--- src/rtl/regfile_wr_arbiter.sv ---
// Write-port arbiter for the DFF register bank. It picks one of NREQ
// requesters each cycle, by round-robin or fixed priority, and can hold the
// grant on one requester for a locked burst of up to MAXBURST writes. All
// bank-side outputs are registered.
module regfile_wr_arbiter #(
  parameter int unsigned NREQ     = 4,
  parameter int unsigned AW       = 3,
  parameter int unsigned DW       = 8,
  parameter int unsigned MAXBURST = 4
) (
  input  logic              clk,
  input  logic              rst_n,
  input  logic [NREQ-1:0]   req_valid,
  input  logic [NREQ-1:0]   req_lock,
  input  logic [NREQ*AW-1:0] req_addr,
  input  logic [NREQ*DW-1:0] req_data,
  output logic [NREQ-1:0]   req_ready,
  input  logic              prio_fixed,
  input  logic              bank_stall,
  output logic              wr_en,
  output logic [AW-1:0]     wr_addr,
  output logic [DW-1:0]     wr_data,
  output logic [2:0]        grant_id,
  output logic              locked
);

  localparam int unsigned PW = (NREQ > 1) ? $clog2(NREQ) : 1;

  typedef enum logic {ST_IDLE, ST_LOCKED} state_t;

  state_t          state_q, state_d;
  logic [PW-1:0]   rr_ptr, rr_d;
  logic [PW-1:0]   owner, owner_d;
  logic [3:0]      burst_cnt, cnt_d;
  logic [PW-1:0]   winner;
  logic [PW-1:0]   rr_idx;
  logic            win_found;
  logic            xfer;

  // Winner search: owner only while locked, else lowest index or
  // first valid index at or above rr_ptr with wrap-around.
  always_comb begin
    win_found = 1'b0;
    winner    = '0;
    rr_idx    = '0;
    if (state_q == ST_LOCKED) begin
      winner    = owner;
      win_found = req_valid[owner];
    end else if (prio_fixed) begin
      for (int unsigned k = 0; k < NREQ; k++) begin
        if (!win_found && req_valid[PW'(k)]) begin
          win_found = 1'b1;
          winner    = PW'(k);
        end
      end
    end else begin
      for (int unsigned k = 0; k < NREQ; k++) begin
        rr_idx = PW'((32'(rr_ptr) + k) % NREQ);
        if (!win_found && req_valid[rr_idx]) begin
          win_found = 1'b1;
          winner    = rr_idx;
        end
      end
    end
  end

  // Ready strobe for the winner; a transfer is exactly ready & valid.
  always_comb begin
    req_ready = '0;
    xfer      = rst_n && !bank_stall && win_found;
    if (xfer) req_ready[winner] = 1'b1;
  end

  // Next-state logic for the lock FSM, burst counter and round-robin pointer.
  always_comb begin
    state_d = state_q;
    owner_d = owner;
    cnt_d   = burst_cnt;
    rr_d    = rr_ptr;
    if (xfer) begin
      if (!prio_fixed) rr_d = (winner == PW'(NREQ - 1)) ? '0 : winner + 1'b1;
      if (state_q == ST_IDLE) begin
        // With MAXBURST=1 the first write already exhausts the burst,
        // so the lock is never entered.
        if (req_lock[winner] && (MAXBURST > 1)) begin
          state_d = ST_LOCKED;
          owner_d = winner;
          cnt_d   = 4'd1;
        end
      end else if (!req_lock[owner] || (burst_cnt + 4'd1 >= 4'(MAXBURST))) begin
        state_d = ST_IDLE;
        cnt_d   = '0;
      end else begin
        cnt_d = burst_cnt + 4'd1;
      end
    end else if ((state_q == ST_LOCKED) && !bank_stall && !req_valid[owner]) begin
      state_d = ST_IDLE;
      cnt_d   = '0;
    end
  end

  // State registers and registered bank write port.
  always_ff @(posedge clk) begin
    if (!rst_n) begin
      state_q   <= ST_IDLE;
      rr_ptr    <= '0;
      owner     <= '0;
      burst_cnt <= '0;
      wr_en     <= 1'b0;
      wr_addr   <= '0;
      wr_data   <= '0;
      grant_id  <= '0;
      locked    <= 1'b0;
    end else begin
      state_q   <= state_d;
      rr_ptr    <= rr_d;
      owner     <= owner_d;
      burst_cnt <= cnt_d;
      locked    <= (state_d == ST_LOCKED);
      wr_en     <= xfer;
      if (xfer) begin
        wr_addr  <= req_addr[winner*AW +: AW];
        wr_data  <= req_data[winner*DW +: DW];
        grant_id <= 3'(winner);
      end
    end
  end

endmodule

--- config.mk ---
export PLATFORM = asap7
export DESIGN_NAME = regfile_wr_arbiter
export DESIGN_NICKNAME = d
export VERILOG_FILES = /design/src/rtl/regfile_wr_arbiter.sv
export SDC_FILE = /design/constraint.sdc
export NUM_CORES = 1
export LEC_CHECK = 0
export BUFFER_PORTS_ARGS = -buffer_cell BUFx2_ASAP7_75t_R
export CELL_PAD_IN_SITES_DETAIL_PLACEMENT = 1
export CELL_PAD_IN_SITES_GLOBAL_PLACEMENT = 1
export CORE_UTILIZATION = 37
export CORNER = BC
export CTS_BUF_LIST = BUFx4_ASAP7_75t_R
export DETAILED_ROUTE_END_ITERATION = 8
export PLACE_DENSITY = 0.84
export SKIP_LAST_GASP = 1
export SLEW_MARGIN = 10
export SYNTH_ARGS = -nofsm -noshare
export SYNTH_HDL_FRONTEND = slang
export SYNTH_SLANG_ARGS = --single-unit
--- constraint.sdc ---
# times in ps, capacitances in fF
create_clock -name clk -period 260 [get_ports clk]
set_clock_uncertainty 20 [all_clocks]
set_input_delay 13 -clock clk [delete_from_list [all_inputs] [get_ports clk]]
set_output_delay 13 -clock clk [all_outputs]
set_load 2 [all_outputs]
# [Word-level counts from Yosys, hierarchy flattened]
# Index checks and enable logic that the tools add are counted.
[op_classes] addsub=5 multipliers=1 order_cmp=8 n_eq_ne=2 shift=2 mux=59 n_bitwise=2 n_reduce_logical=25
[ops] op="$mux 1" count=36
[ops] op="$shiftx 32x6->8" count=1
[ops] op="$mux 4" count=6
[ops] op="$lt 2x3->1 const B" count=6
[ops] op="$mux 2" count=9
[ops] op="$bmux 1 s2" count=7
[ops] op="$shiftx 12x5->3" count=1
[ops] op="$logic_and 1x1->1" count=11
[ops] op="$logic_not 1->1" count=9
[ops] op="$add 2x1->2 const B" count=2
[ops] op="$add 2x2->2 const B" count=2
[ops] op="$add 4x1->4 const B" count=1
[ops] op="$ge 4x3->1 const B" count=1
[ops] op="$mul 2x2->4 const B" count=1
[ops] op="$reduce_and 2->1" count=2
[ops] op="$ne 3x2->1 const B" count=1
[ops] op="$reduce_and 3->1" count=1
[ops] op="$demux 1 s2" count=1
[ops] op="$eq 2x2->1 const B" count=1
[ops] op="$ge 2x1->1 const B" count=1
[ops] op="$not 1->1" count=2
[ops] op="$reduce_bool 2->1" count=1
[ops] op="$logic_or 1x1->1" count=1
[totals] reg_bits=23 in_bits=56

# [Logic depth before layout (Yosys ltp)]
# Gate-level depths: netlist of run 1.
[logic_depth] word_depth=25 depth_mapped=10

# [Worst setup path before layout of run 1]
# No wires, ideal clock.
[synth_timing] path_type="register to register" start="register state_q" end="register wr_addr[0]" t_arrival_ps=212.9 required_ps=224.8 slack_ps=11.9 stages_incl_launch_ff=10 synth_period_minus_slack_ps=248.1 cell_sequence="DFFHQNx1 -> INVx2 -> OR5x1 -> NAND2x1 -> OR2x6 -> INVx3 -> NAND2x1 -> BUFx3 -> OA22x2 -> OA211x2"
[synth_via] elab_chain_len=3 word_cells_on_any_way=5 classes_between="mul (1); shift (1); mux (2); reduce/logical (1)"
[synth_lines] item="from (decl)" line_no="31" rtl="state_t state_q, state_d;"
[synth_lines] item="from (signal assigned)" line_no="115" rtl="state_q <= state_d;"
[synth_lines] item="$mux 2" line_no="46" rtl="if (state_q == ST_LOCKED) begin"
[synth_lines] item="$mul 2x2->4" line_no="122" rtl="wr_addr <= req_addr[winner*AW +: AW];"
[synth_lines] item="$shiftx 12x5->3" line_no="122"
[synth_lines] item="to (signal assigned)" line_no="122"
[synth_lines] item="to (decl)" line_no="21" rtl="output logic [AW-1:0] wr_addr,"
# Several ways; a longest one is shown, not always the timed one.
# A chain may end at the register's enable or synchronous reset.

# [Worst setup path after layout of run 1]
[layout_timing] start="register owner[1]" end="register wr_data[5]"
[layout_via] elab_chain_len=4 word_cells_on_any_way=6 classes_between="shift (1); mux (4); reduce/logical (1)"
[layout_lines] item="from (decl)" line_no="33" rtl="logic [PW-1:0] owner, owner_d;"
[layout_lines] item="from (signal assigned)" line_no="117" rtl="owner <= owner_d;"
[layout_lines] item="parallel branches: the longest is 4 deep, another holds $shiftx 32x6->8"
[layout_lines] item="to (signal assigned)" line_no="123" rtl="wr_data <= req_data[winner*DW +: DW];"
[layout_lines] item="to (decl)" line_no="22" rtl="output logic [DW-1:0] wr_data,"
# Parallel ways; which one is timed is not known. The select of a mux whose other input is x is not followed.

==> summary.md, run 1 <==
| Metric | Value |
|---|---|
| Commonest non-fill, non-tap cell in the layout | `BUFx2` |
| Static Leak | `20.8 nW` |
| Via count | `2330` |
| Required @ worst endpoint | `279 ps` |
| HP Class | `input pin to register` |
| Crit path DAT | `275 ps` |
| Area Overhead vs Synth | `48.4%` |
| Die Height | `9.83 um` |
| VDD IR-drop max | `2.95 mV` |
| Clk buf depth | `2` |
| Largest net degree at the start of global routing | `16` |
| Grt ovf | `0` |
| Warnings, synthesis | `1` |
| Setup ws final | `4.03 ps` |
| Crit share post-route | `0.985` |
| CTS Root Cell | `BUFx4` |
| Final hold vios | `0` |
| Sequential share of the synthesized area | `0.270` |
| PD cells | `12100 nW/um2` |
| Tmin final | `256 ps` |
| M2 usage | `0.180` |
| DRT antenna net count | `0` |
| Share of layout cells above drive strength 1 | `0.608` |
| FF/Latch Area | `6.14 um2` |
| GRT M4 Usage | `0.0175` |
| Clock Pin Slew Worst Setup and Hold Paths | `19 ps` |
| Async set-reset flop share out of synthesis | `0` |
| Fmax achieved | `3.91 GHz` |
| Post-Place Setup Slack | `12.5 ps` |
| Crit path from | `owner[1]$_SDFFE_PN0P_` |
| CORE AREA | `58.8 um2` |
| CP Launch Type | `register` |
| Max Cap Viol | `0` |
| Clock latency on the worst-skew pair | `39 ps` |
| Crit path kind | `register to register` |
| Post-DP HPWL | `505 um` |
| Die width | `9.83 um` |
| Via/cell ratio | `6.26` |
| RSZ-0062 raised after global routing | `yes` |
| GRT Total Usage | `0.0891` |
| First-pass GRT wire length | `1.11 mm` |
| Num CTS Buffers | `3` |
| DR WL/cell | `1.87 um` |
| Starting density of the core | `0.386` |
| Fillcell total | `475` |
| Prevailing post-synth register cell | `DFFHQNx1` |
| Most Crowded Layer GR | `M3` |
| Setup crit end kind | `register` |
| Yosys reg bits | `21` |
| Port Buf Inserts | `74` |
| Syn_nets | `250` |
| Yosys cell types | `36` |
| R2R Path Start | `owner[1]$_SDFFE_PN0P_` |
| Post-Route WL | `696 um` |
| Drc violations | `0` |
| I/O pin count | `76` |
| Multi-input logic area | `14.1 um2` |
| CTS tree | `built` |
| Die Area | `96.6 um2` |
| Synthesized instance count | `194` |
| Slew headroom | `0.863` |
| Post-route setup TNS | `0 ps` |
| Pre-antenna DRT Iters | `3` |
| Final setup viols | `0` |
| Critical path peak fanout | `11` |
| Avg Inst Size Synth | `0.117 um2` |
| Ant diodes | `0` |
| Max-slew violation count | `0` |
| Most frequent cells in the layout | `111 x BUFx2, 30 x INVx1, 20 x DFFHQNx1` |
| H-tree depth | `1` |
| TritonCTS sink count | `21` |
| Final Power | `406 uW` |
| # rows | `28` |
| Status | `complete, no violations` |
| Slew @ Worst Pin | `43.9 ps` |
| GR Util M3 | `0.188` |
| Worst hold start | `req_addr[5]` |
| Mapped Area | `22.7 um2` |
| GPL Wtd Cong | `0.544` |
| Nets | `373` |
| Detailed router's first-iteration violation count | `28` |
| Vias in the first global route | `2336` |
sequential cells by signal, indices dropped and copies added (netlist names):
name,cells
wr_data,8
rr_ptr,2
state_q,1
burst_cnt,2
grant_id,2
owner,2
wr_addr,3
wr_en,1
layout make-up:
| cell class | instances | area share |
|---|---|---|
| Inverter | 32 | 0.0429 |
| Sequential cell | 21 | 0.182 |
| Timing Repair Buffer | 131 | 0.295 |
| Multi-Input combinational cell | 127 | 0.419 |
| Clock buffer | 3 | 0.00910 |
| Tap cell | 56 | 0.0485 |
| Tie cell | 1 | 0.00130 |
| Clock inverter | 1 | 0.00173 |
worst paths after layout:
path,endpoint,slack (ps),cells past startpoint
worst min register to register,grant_id[1]$_SDFFE_PN0P_,31,3
worst max register to register,wr_data[5]$_SDFFE_PN0P_,4,9
worst max-delay path,wr_data[5]$_SDFFE_PN0P_,4,9
worst min-delay path,wr_addr[2]$_SDFFE_PN0P_,1,4
logic make-up after synthesis:
logic type	Yosys count	share of synthesized area
AO/OA/AOI/OAI	73	0.387
AND/OR/NAND/NOR	52	0.214
other	1	0.00193
flip-flops	21	0.270
buffers and inverters	45	0.113
XOR/XNOR	2	0.0141
timing repair:
item                                   in CTS  in global routing
setup buffers                               4                  6
endpoints found under the hold margin      18                  0
gates resized for setup                     5                  5
hold buffers                               38                  0
pin swaps                                   2                  6
gates cloned                                0                  0
setup endpoints to repair                   4                 13
metal layers:
metal / vias to the layer above / routed length [um]
M6: 0 / 0
M5: 0 / 60
M3: 156 / 339
M2: 1191 / 239
M1: 924 / -
M4: 59 / 57
M7: - / 0
worst max-delay path, cell delays in order (launching register included):
cell and delay (ps):
DFFHQNx1 45, INVx1 10, OA211x2 29, OA21x2 22, OR2x6 22, OR3x2 26
BUFx4f 19, OA22x2 20, OA211x2 25, BUFx2 14
per-stage QoR:
stage	cells	util	instance area, um2	hold slack, ps
global placement	320	0.500	29.4	15.5
finish	372	0.572	33.7	1.25
floorplan	194	-	22.7	4.08
global route	372	0.572	33.7	0.773
detailed placement	320	0.500	29.4	15.6
CTS	366	0.560	32.9	1.02
report_power, final:
part	internal, mW	switching (mW)
clock network	0.0291	0.0408
registers	0.138	0.0100
logic	0.105	0.0828
synth_stat cells (3+ instances only):
cell type / instances / area (um2)
DFFHQNx1: 21 / 6.12
AO221x1: 3 / 0.437
AO21x1: 15 / 1.31
AND2x2: 7 / 0.612
NOR2x1: 4 / 0.350
OA21x2: 4 / 0.408
OR2x2: 3 / 0.262
AOI21x1: 13 / 1.52
OR3x1: 5 / 0.437
OA22x2: 11 / 1.60
INVx1: 30 / 1.31
NAND2x1: 12 / 1.05
OA211x2: 18 / 2.10
AND3x1: 14 / 1.22
BUFx2: 9 / 0.656
Power figures use the tool's default switching activity.
==> inputs of run 2 (changes only) <==
--- a/config.mk
+++ b/config.mk
@@ -12,6 +12,7 @@
 export CORNER = BC
 export CTS_BUF_LIST = BUFx4_ASAP7_75t_R
 export DETAILED_ROUTE_END_ITERATION = 8
+export MAX_ROUTING_LAYER = M5
 export PLACE_DENSITY = 0.84
 export SKIP_LAST_GASP = 1
 export SLEW_MARGIN = 10
==> summary.md, run 2 (synthesis results as in run 1) <==
| Metric | Value |
|---|---|
| Die Height | `9.83 um` |
| Clock latency on the worst-skew pair | `40 ps` |
| Tmin final | `254 ps` |
| Post-DP HPWL | `516 um` |
| Die width | `9.83 um` |
| FF/Latch Area | `6.14 um2` |
| Max-slew violation count | `0` |
| Final hold vios | `0` |
| Final Hold Slack | `0.0252 ps` |
| CORE AREA | `58.8 um2` |
| Clk buf depth | `2` |
| Detailed router's first-iteration violation count | `47` |
| Crit-path cells | `NAND2x1, OA211x2, OA21x2, OR2x6, OR3x2, INVx1, BUFx3` |
| Crit-path leading delay family | `simple AND/OR/NAND/NOR gates` |
| GPL Wtd Cong | `0.545` |
| Post-route setup TNS | `0 ps` |
| Biggest regs | `wr_data x8, wr_addr x3` |
| Crit path kind | `register to primary output` |
| CP Buf/Inv Count | `2` |
| Commonest non-fill, non-tap cell in the layout | `BUFx2` |
| Clock Pin Slew Worst Setup and Hold Paths | `20 ps` |
| Share of layout cells above drive strength 1 | `0.616` |
| DR WL/cell | `1.96 um` |
| Die Area | `96.6 um2` |
| Critical path peak fanout | `6` |
| GRT Total Usage | `0.121` |
| CTS Root Cell | `BUFx4` |
| Max FFs per register | `8` |
| Slew headroom | `0.857` |
| Static Leak | `21.0 nW` |
| Grt ovf | `0` |
| Num CTS Buffers | `3` |
| TritonCTS sink count | `21` |
| Worst path max stage delay | `51 ps` |
| Via/cell ratio | `6.29` |
| Drc violations | `0` |
| DRT antenna net count | `0` |
| Slew @ Worst Pin | `45.9 ps` |
| Fmax achieved | `3.93 GHz` |
| Final setup viols | `0` |
| CTS tree | `built` |
| Vias in the first global route | `2431` |
| Top reg by flops | `wr_data` |
| Crit path DAT | `221 ps` |
| Starting density of the core | `0.386` |
| Via count | `2385` |
| H-tree depth | `1` |
| PD cells | `11800 nW/um2` |
| VDD IR-drop max | `2.93 mV` |
| Final Power | `403 uW` |
| CP Launch Type | `register` |
| Fillcell total | `485` |
| # rows | `28` |
| HP Class | `input pin to register` |
| Area Overhead vs Synth | `50.4%` |
| Required @ worst endpoint | `227 ps` |
| Pre-antenna DRT Iters | `4` |
| CP max stage cell | `DFFHQNx2` |
| First-pass GRT wire length | `1.18 mm` |
| Ant diodes | `0` |
| Status | `complete, no violations` |
| I/O pin count | `76` |
| Nets | `380` |
| Setup crit end kind | `primary output` |
| Most frequent cells in the layout | `120 x BUFx2, 30 x INVx1, 20 x DFFHQNx1` |
| Post-Route WL | `744 um` |
| Max Cap Viol | `0` |
| Largest net degree at the start of global routing | `16` |
| Port Buf Inserts | `74` |
| Multi-input logic area | `14.0 um2` |
| Crit share post-route | `0.978` |
==> run 2: cell types whose count changed in the layout (fill, tap and decap cells not counted), sizes merged <==
cell | previous run | this run
BUF | 134 | 141
==> run 2: worst paths after layout <==
kind / startpoint / end / slack, ps / cells after the start
min reg2reg: grant_id[1]$_SDFFE_PN0P_ / grant_id[1]$_SDFFE_PN0P_ / 30 / 3
max reg2reg: owner[0]$_SDFFE_PN0P_ / wr_data[2]$_SDFFE_PN0P_ / 6 / 9
min: req_data[11] / wr_data[3]$_SDFFE_PN0P_ / 0.03 / 4
max: owner[0]$_SDFFE_PN0P_ / req_ready[0] / 6 / 7
==> run 2: final cells by class <==
class,count,area share
Tie cell,1,0.00128
Multi-Input combinational cell,127,0.412
Clock buffer,3,0.00898
Tap cell,56,0.0479
Inverter,32,0.0423
Sequential cell,21,0.180
Timing Repair Buffer,138,0.306
Clock inverter,1,0.00171
==> run 2: power by group <==
group	internal, mW	switching (mW)	leakage, nW	total [mW]
clock	0.0291	0.0399	0.261	0.0690
sequential	0.138	0.0102	3.43	0.148
combinational	0.102	0.0833	17.3	0.186
==> run 2: stage by stage <==
step | setup slack, ps | util | instances | area, um2
after floorplan | 11.9 | - | 194 | 22.7
after global placement | 15.3 | 0.500 | 320 | 29.4
after detailed placement | 12.7 | 0.500 | 320 | 29.4
after CTS | 1.37 | 0.573 | 376 | 33.7
after global routing | -0.499 | 0.580 | 379 | 34.1
final | 5.62 | 0.580 | 379 | 34.1
==> run 2: per-layer routing <==
metal | vias to the layer above | track usage | wire length (um)
M1 | 938 | - | -
M2 | 1226 | 0.198 | 264
M3 | 160 | 0.195 | 367
M4 | 61 | 0.0112 | 50
M5 | 0 | 0.0473 | 61
M6 | 0 | - | 0
M7 | - | - | 0
==> run 2: tightest hold or removal path, cell delays in order <==
cell,delay (ps)
BUFx2,10
BUFx2,12
OA22x2,15
OA211x2,23
==> run 2: timing repair <==
item                                    4_1_cts  5_1_grt
resized for setup                             4        6
hold buffers                                 47        0
setup buffers                                 5        3
endpoints found under the hold margin        18        0
endpoints found under the setup margin        4        5
pin swaps                                     2        5
==> inputs of run 3 (changes only) <==
--- a/config.mk
+++ b/config.mk
@@ -12,6 +12,7 @@
 export CORNER = BC
 export CTS_BUF_LIST = BUFx4_ASAP7_75t_R
 export DETAILED_ROUTE_END_ITERATION = 8
+export GPL_TIMING_DRIVEN = 0
 export MAX_ROUTING_LAYER = M5
 export PLACE_DENSITY = 0.84
 export SKIP_LAST_GASP = 1
==> summary.md, run 3 (synthesis results as in run 1) <==
| Metric | Value |
|---|---|
| Status | `complete, but fails checks` |
| Violated checks | `setup timing` |
| Port Buf Inserts | `73` |
| Starting density of the core | `0.386` |
| Setup ws final | `-2.67 ps` |
| Final setup viols | `3` |
| Crit path DAT | `230 ps` |
| Crit-path cells | `BUFx6f, NAND2x1, OA211x2, OA21x2, OR2x6, OR3x2, BUFx6f, INVx2, BUFx3` |
| Crit path kind | `register to primary output` |
| CTS Root Cell | `BUFx4` |
| Tmin final | `263 ps` |
| Top reg by flops | `wr_data` |
| # rows | `28` |
| Biggest regs | `wr_data x8, wr_addr x3` |
| Crit share post-route | `1.01` |
| Die width | `9.83 um` |
| Post-Route WL | `845 um` |
| CP most frequent cell | `BUFx6f` |
| Nets | `398` |
| H-tree depth | `1` |
| Via/cell ratio | `6.22` |
| Final Hold Slack | `0.821 ps` |
| Vias in the first global route | `2571` |
| Placed insts | `323` |
| Ant diodes | `0` |
| Most frequent cells in the layout | `120 x BUFx2, 33 x BUFx3, 28 x INVx1` |
| Critical path peak fanout | `6` |
| Pre-antenna DRT Iters | `4` |
| CTS tree | `built` |
| Via count | `2469` |
| Share of layout cells above drive strength 1 | `0.636` |
| Clock Pin Slew Worst Setup and Hold Paths | `19 ps` |
| VDD IR-drop max | `2.46 mV` |
| Slew headroom | `0.839` |
| Final hold vios | `0` |
| Final core occ | `0.609` |
| Slew @ Worst Pin | `51.7 ps` |
| TritonCTS sink count | `21` |
| First-pass GRT wire length | `1.31 mm` |
| Required @ worst endpoint | `227 ps` |
| Drc violations | `0` |
| I/O pin count | `76` |
| DR WL/cell | `2.13 um` |
| Commonest non-fill, non-tap cell in the layout | `BUFx2` |
| Die Height | `9.83 um` |
| PD cells | `11800 nW/um2` |
| Clk buf depth | `2` |
| Grt ovf | `0` |
| CORE AREA | `58.8 um2` |
| Static Leak | `23.1 nW` |
| HP Class | `input pin to register` |
| CP Buf/Inv Count | `4` |
| Final Non-Filler Cells | `397` |
| Max FFs per register | `8` |
| RSZ-0062 raised after global routing | `yes` |
| Largest net degree at the start of global routing | `13` |
| CP Launch Type | `register` |
| Post-route setup TNS | `-3.88 ps` |
| Fmax achieved | `3.81 GHz` |
| Post-DP HPWL | `508 um` |
| Num CTS Buffers | `3` |
| Clock latency on the worst-skew pair | `40 ps` |
| Max-slew violation count | `0` |
| Worst path max stage delay | `41 ps` |
| Area Overhead vs Synth | `57.9%` |
| DRT antenna net count | `0` |
| Die Area | `96.6 um2` |
| Detailed router's first-iteration violation count | `45` |
| Max Cap Viol | `0` |
| CP max stage cell | `DFFHQNx1` |
| GRT Total Usage | `0.139` |
| Crit-path leading delay family | `simple AND/OR/NAND/NOR gates` |
| GPL Wtd Cong | `0.539` |
| Setup crit end kind | `primary output` |
==> run 3: changes by cell type in the layout (fill, tap and decap cells not counted) <==
cell / delta
AO221x1: +1
OR3x2: -1
INVx1: -2
INVx2: +2
AO221x2: -1
AND2x4: +1
BUFx3: +17
OR3x1: +1
BUFx6f: +1
AND2x2: -1
==> run 3: path summary, 6_finish.rpt <==
| check | from | to | slack [ps] | cells past startpoint |
|---|---|---|---|---|
| max | owner[0]$_SDFFE_PN0P_ | req_ready[1] | -3 | 9 |
| min | rst_n | grant_id[0]$_SDFFE_PN0P_ | 0.8 | 4 |
| min reg2reg | grant_id[1]$_SDFFE_PN0P_ | grant_id[1]$_SDFFE_PN0P_ | 29 | 3 |
| max reg2reg | owner[0]$_SDFFE_PN0P_ | wr_data[0]$_SDFFE_PN0P_ | 2 | 11 |
==> run 3: per-layer routing <==
layer / global-route usage / routed length, um / vias up
M3: 0.246 / 449 / 137
M4: 0.0187 / 50 / 57
M7: - / 0 / -
M5: 0.0572 / 70 / 0
M1: - / - / 974
M2: 0.195 / 275 / 1301
M6: - / 0 / 0
==> run 3: power by group <==
part / leakage, nW / internal, mW / switching, mW / total, mW
clock network: 0.261 / 0.0292 / 0.0421 / 0.0713
registers: 3.43 / 0.138 / 0.0100 / 0.148
logic: 19.4 / 0.114 / 0.0898 / 0.204
total: 23.1 / 0.281 / 0.142 / 0.423
==> run 3: per-stage QoR <==
| stage | power (mW) | area, um2 | setup WS (ps) |
|---|---|---|---|
| 4_1_cts | 0.413 | 35.2 | -0.377 |
| 6_report | 0.423 | 35.8 | -2.67 |
| 3_5_place_dp | 0.311 | 29.6 | -5.13 |
| 3_3_place_gp | 0.310 | 29.6 | -4.70 |
| 2_1_floorplan | 0.268 | 22.7 | 11.9 |
| 5_1_grt | 0.433 | 35.8 | -7.59 |
==> run 3: worst reg2reg max path, stage delays in order (launching register included) <==
cell and delay, ps:
DFFHQNx1 41, BUFx6f 16, NAND2x1 6, OA211x2 28, OA21x2 20, OR2x6 20, OR3x2 27, BUFx3 14
BUFx3 12, OA22x2 17, OA211x2 25, BUFx2 14
==> run 3: layout make-up <==
class	count	area, um2
fillers	495	23.0
multi-input cells	127	14.1
repair buffers	143	10.8
flip-flops and latches	21	6.14
well taps	56	1.63
inverters	32	1.47
plain buffers	13	1.24
clock buffers	3	0.306
clock inverters	1	0.0583
tie cells	1	0.0437
==> run 3: repair_timing <==
action	in CTS	in global routing
pin swaps	8	5
endpoints found under the hold margin	17	1
setup buffers	19	5
setup endpoints to repair	12	14
hold buffers	45	2
cloned	0	0
resized for setup	11	4
